<file path="src/rtl/serial_pkg.sv">
// Shared definitions for the serial word transmitter and the sequence detector it feeds.
package serial_pkg;

    localparam int unsigned DEF_WIDTH = 8;

    localparam logic ST_IDLE  = 1'b0;
    localparam logic ST_SHIFT = 1'b1;

    typedef enum logic {
        IDLE  = ST_IDLE,
        SHIFT = ST_SHIFT
    } state_t;

endpackage

</file>
<file path="src/rtl/serial_word_tx.sv">
// Parallel-to-serial word transmitter: one-word holding register feeding an MSB-first
// shift register, gap-free across back-to-back words.
module serial_word_tx
    import serial_pkg::*;
#(
    parameter int unsigned WIDTH = DEF_WIDTH
) (
    input  logic             ck,
    input  logic             rst,
    input  logic [WIDTH-1:0] wdata,
    input  logic             wvalid,
    output logic             wready,
    output logic             dout,
    output logic             dvalid,
    output logic             busy
);

    localparam int unsigned CW = $clog2(WIDTH);
    localparam logic [CW-1:0] CNT_LAST = CW'(WIDTH - 1);

    state_t           state_q, state_d;
    logic [WIDTH-1:0] hold_q, hold_d;
    logic             hold_full_q, hold_full_d;
    logic [WIDTH-1:0] sreg_q, sreg_d;
    logic [CW-1:0]    cnt_q, cnt_d;
    logic             wready_d, dout_d, dvalid_d, busy_d;

    // Next-state and next-output logic; outputs are precomputed so they can be registered.
    always_comb begin
        state_d     = state_q;
        hold_d      = hold_q;
        hold_full_d = hold_full_q;
        sreg_d      = sreg_q;
        cnt_d       = cnt_q;

        // Accept only into an empty holding register, so it never collides with a drain.
        if (wvalid && !hold_full_q) begin
            hold_d      = wdata;
            hold_full_d = 1'b1;
        end

        unique case (state_q)
            IDLE: begin
                if (hold_full_q) begin
                    sreg_d      = hold_q;
                    hold_full_d = 1'b0;
                    cnt_d       = '0;
                    state_d     = SHIFT;
                end
            end
            SHIFT: begin
                if (cnt_q != CNT_LAST) begin
                    sreg_d = sreg_q << 1;
                    cnt_d  = CW'(cnt_q + 1'b1);
                end else if (hold_full_q) begin
                    sreg_d      = hold_q;
                    hold_full_d = 1'b0;
                    cnt_d       = '0;
                end else begin
                    cnt_d   = '0;
                    state_d = IDLE;
                end
            end
            default: state_d = IDLE;
        endcase

        dvalid_d = (state_d == SHIFT);
        dout_d   = dvalid_d && sreg_d[WIDTH-1];
        wready_d = !hold_full_d;
        busy_d   = dvalid_d || hold_full_d;
    end

    // State and output registers with synchronous reset.
    always_ff @(posedge ck) begin
        if (rst) begin
            state_q     <= IDLE;
            hold_q      <= '0;
            hold_full_q <= 1'b0;
            sreg_q      <= '0;
            cnt_q       <= '0;
            wready      <= 1'b1;
            dout        <= 1'b0;
            dvalid      <= 1'b0;
            busy        <= 1'b0;
        end else begin
            state_q     <= state_d;
            hold_q      <= hold_d;
            hold_full_q <= hold_full_d;
            sreg_q      <= sreg_d;
            cnt_q       <= cnt_d;
            wready      <= wready_d;
            dout        <= dout_d;
            dvalid      <= dvalid_d;
            busy        <= busy_d;
        end
    end

endmodule
</file>
<file path="config.mk">
export PLATFORM = ihp-sg13g2
export DESIGN_NAME = serial_word_tx
export DESIGN_NICKNAME = d
export VERILOG_FILES = /design/src/rtl/serial_pkg.sv /design/src/rtl/serial_word_tx.sv
export SDC_FILE = /design/constraint.sdc
export NUM_CORES = 1
export LEC_CHECK = 0
export BUFFER_PORTS_ARGS = -buffer_cell sg13g2_buf_4
export CORE_AREA = 18 18 81 84
export DETAILED_ROUTE_END_ITERATION = 10
export DIE_AREA = 0 0 99 102
export HOLD_SLACK_MARGIN = 0.08
export PLACE_DENSITY = 0.85
export SLEW_MARGIN = 20
export SYNTH_ARGS = -nofsm -noshare
export SYNTH_HDL_FRONTEND = slang
export SYNTH_SLANG_ARGS = --single-unit
</file>
<file path="constraint.sdc">
create_clock -name ck -period 1.4 [get_ports ck]
set_clock_uncertainty 0.1 [all_clocks]
set_input_delay 0.07 -clock ck [delete_from_list [all_inputs] [get_ports ck]]
set_output_delay 0.07 -clock ck [all_outputs]
set_load 0.01 [all_outputs]
</file>
==> results of run 1 <==
flip-flops by register name, summed over array words and instances (netlist names):
signal and count:
hold_q 8, sreg_q 7, wready 1, state_q 1, dout 1, cnt_q 3, busy 1, hold_full_q 1
per-stage QoR:
step	cell area [um2]	std cells	hold slack (ns)	worst slack, ns	utilization [%]
2_1_floorplan	2185	135	0.07196	0.5671	-
3_3_place_gp	2330	149	0.1222	0.4734	58.10
3_5_place_dp	2330	149	0.1262	0.4285	58.10
4_1_cts	2544	165	0.2106	0.09757	63.44
5_1_grt	2582	170	0.2249	0.0002823	64.39
6_report	2582	170	0.2089	0.09456	64.39
cell usage in the layout, fill, tap and decap left out, types with 3 or more instances in the layout:
cell                  instances
sg13g2_nand2_1               25
sg13g2_tiehi                 23
sg13g2_dfrbpq_1              23
sg13g2_a21oi_1               15
sg13g2_nand4_1                7
sg13g2_buf_4                 14
sg13g2_buf_1                 13
sg13g2_mux2_1                 7
sg13g2_nand3_1                3
sg13g2_dlygate4sd3_1         10
sg13g2_buf_2                  6
sg13g2_nor2_1                 3
sg13g2_o21ai_1                8
cells in the mapped netlist:
library cell / n
sg13g2_a21o_1: 1
sg13g2_a21oi_1: 15
sg13g2_and2_1: 2
sg13g2_buf_1: 2
sg13g2_buf_2: 2
sg13g2_buf_4: 3
sg13g2_buf_8: 2
sg13g2_dfrbpq_1: 23
sg13g2_inv_1: 1
sg13g2_inv_2: 1
sg13g2_mux2_1: 7
sg13g2_nand2_1: 25
sg13g2_nand2b_1: 2
sg13g2_nand3_1: 3
sg13g2_nand3b_1: 2
sg13g2_nand4_1: 7
sg13g2_nor2_1: 3
sg13g2_nor2b_1: 1
sg13g2_nor2b_2: 1
sg13g2_nor3_2: 1
sg13g2_o21ai_1: 8
sg13g2_tiehi: 1
worst max-delay path: cells and delay by family:
kind            cells  cell delay, ns
buf+inv             4            0.98
simple gates        2            0.18
compound gates      1            0.07
layer usage:
metal,part of all wire [%],vias up,global-route usage (%)
Metal5,0,-,0
Metal2,61,381,14.10
Metal3,35,29,6.466
Metal1,-,495,-
Metal4,4.4,0,0
power breakdown:
part | switching (W) | internal, W
sequential | 0.0000121 | 0.000913
clock | 0.000128 | 0.0000735
combinational | 0.0000583 | 0.0000627
what timing repair did:
| action | 4_1_cts | 5_1_grt |
|---|---|---|
| hold endpoints to repair | 15 | 0 |
| setup buffers | 0 | 5 |
| hold buffers | 10 | 0 |
| endpoints found under the setup margin | 0 | 1 |
| gates resized for setup | 0 | 1 |
logic make-up after synthesis:
kind of cell	Yosys count
AOI/OAI and AO/OA	24
buffers and inverters	11
DFF	23
muxes	7
other	1
and+or+nand+nor	47
cell type report:
class / count / share of cell area (%)
inverters: 2 / 0.4919
repair buffers: 38 / 18.20
clock inverters: 1 / 0.2108
flip-flops and latches: 23 / 43.64
clock buffers: 5 / 1.757
tie cells: 23 / 6.465
multi-input cells: 78 / 29.23
worst min-delay path by stage:
stage	from	endpoint	slack, ns	cells past startpoint
after floorplan	wdata[0]	hold_q[0]	0.07	2
after global placement	rst	hold_q[4]	0.12	2
after detailed placement	rst	hold_q[2]	0.13	2
after CTS	sreg_q[3]	sreg_q[4]	0.21	2
after global routing	sreg_q[3]	sreg_q[4]	0.22	2
final	sreg_q[3]	sreg_q[4]	0.21	2
==> results.rst, run 1 <==
.. list-table::
   :header-rows: 1

   * - Metric
     - Value
   * - Global-route usage over all layers
     - 4.944%
   * - Port Buffer Count
     - 14
   * - Critical register-to-register path startpoint
     - hold_full_q
   * - Final Hold Viols
     - 0
   * - Boundary pin count
     - 15
   * - Cell with the most instances on the worst path
     - sg13g2_dlygate4sd3_1
   * - Number of maximum-capacitance violations
     - 0
   * - Setup repair after global routing missed its margin
     - false
   * - Placement Rows
     - 17
   * - Crit path capture type
     - flip-flop
   * - Post-DP HPWL
     - 2.409 mm
   * - CTS max path bufs
     - 2
   * - Die Ht
     - 102 um
   * - Wire length of the first global-routing pass
     - 5.428 mm
   * - Required time at the endpoint of the critical path
     - 1.39 ns
   * - Total power after layout
     - 0.001248 W
   * - Largest family of logic cells by synthesized area
     - simple AND/OR/NAND/NOR gates
   * - Via density per instance
     - 5.324
   * - Synthesis-stage register bit count
     - 23
   * - Portion of the clock cycle consumed by the worst path in the final layout
     - 93.25%
   * - Fillers
     - 195
   * - Initial core utilization
     - 50.50%
   * - Vias in the first global route
     - 896
   * - Highest net fanout along the worst path
     - 7
   * - DR DRC count
     - 0
   * - Multi-input combinational cell area
     - 754.8 um2
   * - Register area
     - 1127 um2
   * - R2r worst-path depth
     - 5
   * - Core area
     - 4010 um2
   * - Worst setup path endpoint
     - hold_q[2]
   * - Fraction of final layout cells with drive strength greater than 1
     - 13.53%
   * - Top achievable clock speed
     - 766.0 MHz
   * - Total number of vias
     - 905
   * - Final estimated routing congestion in global placement
     - 0.4912
   * - H-tree depth
     - 2
   * - DRT Wirelength
     - 3.514 mm
   * - Net count of the finished layout
     - 182
   * - DRT antenna net count
     - 0
   * - Portion of the post-synthesis area used by sequential elements
     - 55.65%
   * - DR iter-0 viols
     - 90
   * - Final global-route overflow total
     - 0
   * - Worst vdd ir
     - 2.800 mV
   * - Setup slack of the most critical reg-to-reg path
     - 0.10 ns
   * - Worst EP arrival
     - 1.30 ns
   * - Lkg Pwr
     - 104.6 nW
   * - Area fraction in and, or, nand and nor cells after synthesis
     - 20.07%
   * - CP Launch Point
     - wvalid
   * - Number of detailed-routing iterations run before antenna repair
     - 4
   * - Clock latency on the worst-skew pair
     - 0.20 ns
   * - Netlist area before placement
     - 2025 um2
   * - Number of distinct library cell variants in the gate-level netlist after synthesis
     - 22
   * - Run status
     - complete, no violations
   * - Setup TNS after final layout
     - 0 ns
   * - Die area
     - 10100 um2
   * - Detailed-routed wire length on Metal3
     - 1.226 mm
   * - Layout area overhead
     - 27.51%
   * - Horizontal extent of the die
     - 99 um
   * - Standard cell with the maximum stage delay on the critical path
     - sg13g2_dlygate4sd3_1
   * - Largest stage delay on the critical path
     - 0.39 ns
   * - Synthesized area per cell
     - 17.92 um2
   * - CTS tree
     - done
   * - Power density relative to cell area
     - 483.4 nW/um2
   * - Average wire per standard cell
     - 20.67 um
   * - TritonCTS Buffers
     - 5
   * - Count of inserted antenna diode cells
     - 0
   * - Number of well-tap cells placed
     - 0
   * - Total of endpoints with negative setup slack in the final report
     - 0
   * - Post-layout min period
     - 1.305 ns
   * - Fraction of synthesized cell area in xor and xnor cells
     - 0%
   * - Tightest Pin Transition
     - 0.1736 ns
   * - WS Path Type
     - in -> reg
   * - Initial antenna violation count
     - 0
   * - Number of synthesis warnings
     - 1
   * - Proportion of synthesized area in mux cells
     - 6.272%
   * - Reg2reg end
     - hold_q[2]
   * - Post-Syn Instances
     - 113
   * - Routed wire length on Metal4
     - 155 um
   * - Top cells by area, synth
     - sg13g2_dfrbpq_1 (56%), sg13g2_nand2_1 (9.0%), sg13g2_a21oi_1 (6.7%)
   * - Setup crit start kind
     - input port
   * - Slew Limit Fails
     - 0
   * - Worst-path clk slew
     - 0.07 ns
   * - Worst slew slack as a fraction of its limit
     - 93.08%
   * - Cell breakdown of the critical path
     - dlygate4sd3_1 > buf_4 > nand2b_1 > buf_2 > nand2_1 > a21oi_1 > dlygate4sd3_1
   * - Pin count of the biggest net entering global routing
     - 9
   * - Area fraction in compound gates after synthesis
     - 10.93%
   * - Leading area contributor after synthesis
     - sg13g2_dfrbpq_1
   * - Worst Hold Class
     - reg -> reg
   * - Metal2 layer wirelength in the final routing
     - 2.132 mm
   * - Yosys top cell area share
     - 55.65%
   * - Number of sinks on the clock net
     - 23
   * - Number of max-fanout violations in the final report
     - 0
   * - Buffer type at the clock tree root
     - sg13g2_buf_2
Power figures use the tool's default switching activity.
==> inputs of run 2 (changes only) <==
PLACE_DENSITY = 0.84   (was 0.85)
==> run 2 against run 1 <==
  * Clock power hardly changed
  * Sequential share of layout area is 0.78 points higher
  * Maximum frequency is 30% higher
  * Sequential power hardly changed
  * Critical path type is now reg -> reg
  * Largest cell class unchanged
  * Cell area is 1.8% lower
  * Critical path depth is 3 lower
  * Hold slack worse by 0.0071 ns
  * Critical endpoint is now sreg_q[6]
  * Total power is 0.72% lower
==> results.rst, run 2 (synthesized netlist as in run 1, its figures left out) <==
.. list-table::
   :header-rows: 1

   * - Metric
     - Value
   * - Placement Rows
     - 17
   * - Die area
     - 10100 um2
   * - Layout area overhead
     - 25.27%
   * - Worst Hold Class
     - reg -> reg
   * - Wire length of the first global-routing pass
     - 5.248 mm
   * - CTS max path bufs
     - 2
   * - Pin count of the biggest net entering global routing
     - 9
   * - Number of flip-flops in the largest register
     - 8
   * - Initial antenna violation count
     - 0
   * - Critical register-to-register path startpoint
     - state_q
   * - Crit path capture type
     - flip-flop
   * - # hold bufs at CTS
     - 10
   * - Run status
     - complete, no violations
   * - Final Hold Viols
     - 0
   * - Standard cell with the maximum stage delay on the critical path
     - sg13g2_dfrbpq_1
   * - Net count of the finished layout
     - 176
   * - Number of well-tap cells placed
     - 0
   * - DR DRC count
     - 0
   * - Worst slew slack as a fraction of its limit
     - 92.57%
   * - Lkg Pwr
     - 104.3 nW
   * - HP Start
     - sreg_q[1]
   * - Total number of vias
     - 869
   * - Worst-path clk slew
     - 0.06 ns
   * - Final estimated routing congestion in global placement
     - 0.5123
   * - Largest registers
     - hold_q (8), sreg_q (7), cnt_q (3)
   * - Kind of cell with the highest combined delay on the critical path
     - buffers and inverters
   * - Cell breakdown of the critical path
     - buf_1 > buf_1 > nand4_1 > o21ai_1
   * - Post-DP HPWL
     - 2.375 mm
   * - Port Buffer Count
     - 14
   * - Tightest Pin Transition
     - 0.1864 ns
   * - Total of endpoints with negative setup slack in the final report
     - 0
   * - Final global-route overflow total
     - 0
   * - Vias in the first global route
     - 870
   * - Number of max-fanout violations in the final report
     - 0
   * - Boundary pin count
     - 15
   * - Largest stage delay on the critical path
     - 0.25 ns
   * - Worst vdd ir
     - 12.39 mV
   * - CP Launch Point
     - state_q
   * - Die Ht
     - 102 um
   * - Setup crit start kind
     - flip-flop
   * - Fraction of final layout cells with drive strength greater than 1
     - 13.41%
   * - Commonest non-fill, non-tap cells in the layout
     - sg13g2_nand2_1 (25), sg13g2_dfrbpq_1 (23), sg13g2_tiehi (23)
   * - Most frequent standard cell in the layout excluding fill and tap cells
     - sg13g2_nand2_1
   * - TritonCTS Buffers
     - 5
   * - Number of detailed-routing iterations run before antenna repair
     - 4
   * - DRT antenna net count
     - 0
   * - Number of sinks on the clock net
     - 23
   * - Power density relative to cell area
     - 488.5 nW/um2
   * - Buffer type at the clock tree root
     - sg13g2_buf_2
   * - CTS tree
     - done
   * - Worst EP arrival
     - 0.97 ns
   * - Slew Limit Fails
     - 0
   * - WS Path Type
     - reg -> reg
   * - Post-layout min period
     - 1.006 ns
   * - Average wire per standard cell
     - 19.07 um
   * - Required time at the endpoint of the critical path
     - 1.37 ns
   * - Setup repair after global routing missed its margin
     - false
   * - Portion of the clock cycle consumed by the worst path in the final layout
     - 71.89%
   * - Number of maximum-capacitance violations
     - 0
   * - Post-cts gate resize count
     - 0
   * - Largest reg by FF count
     - hold_q
   * - Placed cell count
     - 148
   * - Global-route usage over all layers
     - 4.965%
   * - Core area
     - 4010 um2
   * - Horizontal extent of the die
     - 99 um
   * - Buffer count from post-CTS setup fixing
     - 0
   * - Count of inserted antenna diode cells
     - 0
   * - Layout Cells excl Fill
     - 164
   * - Clock latency on the worst-skew pair
     - 0.20 ns
   * - Highest net fanout along the worst path
     - 8
   * - Utilization after layout
     - 63.26%
   * - DRT Wirelength
     - 3.127 mm
   * - Top achievable clock speed
     - 993.5 MHz
   * - Placed cell areas
     - 2322 um2
   * - Setup TNS after final layout
     - 0 ns
   * - H-tree depth
     - 2
   * - DR iter-0 viols
     - 93
   * - Initial core utilization
     - 50.50%
   * - Cell with the most instances on the worst path
     - sg13g2_buf_1
   * - Number of buffers and inverters on the critical path
     - 2
   * - Via density per instance
     - 5.299
   * - Final Cell Area
     - 2537 um2
run 2: cell count changes in the layout (fill, tap and decap cells not counted), sizes merged:
cell,previous run,this run
buf,33,27
run 2: through the flow:
step / worst slack (ns) / hold WS, ns / total power [W]
floorplan: 0.5671 / 0.07196 / 0.001006
global placement: 0.4544 / 0.1143 / 0.001029
detailed placement: 0.4237 / 0.1171 / 0.001034
CTS: 0.3933 / 0.2054 / 0.001242
global route: 0.2856 / 0.2203 / 0.001285
finish: 0.3935 / 0.2018 / 0.001239
run 2: power breakdown:
group / internal, W / total (W) / switching (W)
sequential: 0.000913 / 0.000926 / 0.0000125
clock: 0.0000735 / 0.000201 / 0.000128
combinational: 0.0000586 / 0.000112 / 0.0000532
total: 0.00105 / 0.00124 / 0.000193
run 2: worst register-to-register path, delay by kind of cell (launching register included):
kind,cells,stage delay (ns)
simple gates,1,0.15
flops,1,0.25
buf+inv,2,0.32
compound gates,1,0.06
run 2: cell type report:
cell class	count	area, um2
clock inverter	1	5.443
clock buffer	5	45.36
fill	215	1473
multi-input combinational	78	754.8
inverter	2	12.70
sequential	23	1127
tie	23	166.9
timing repair buffer	32	424.6
run 2: path summary, 6_finish.rpt:
path / endpoint / slack [ns] / cells past startpoint
worst max-delay path: sreg_q[6] / 0.39 / 4
worst min-delay path: sreg_q[2] / 0.20 / 2
worst max register to register: sreg_q[6] / 0.39 / 4
worst min register to register: sreg_q[2] / 0.20 / 2
run 2: routing by layer:
| metal | up-vias | wire [um] | global-route usage (%) |
|---|---|---|---|
| Metal1 | 481 | - | - |
| Metal2 | 378 | 1837 | 14.06 |
| Metal3 | 10 | 1241 | 6.577 |
| Metal4 | 0 | 48 | 0 |
| Metal5 | - | 0 | 0 |
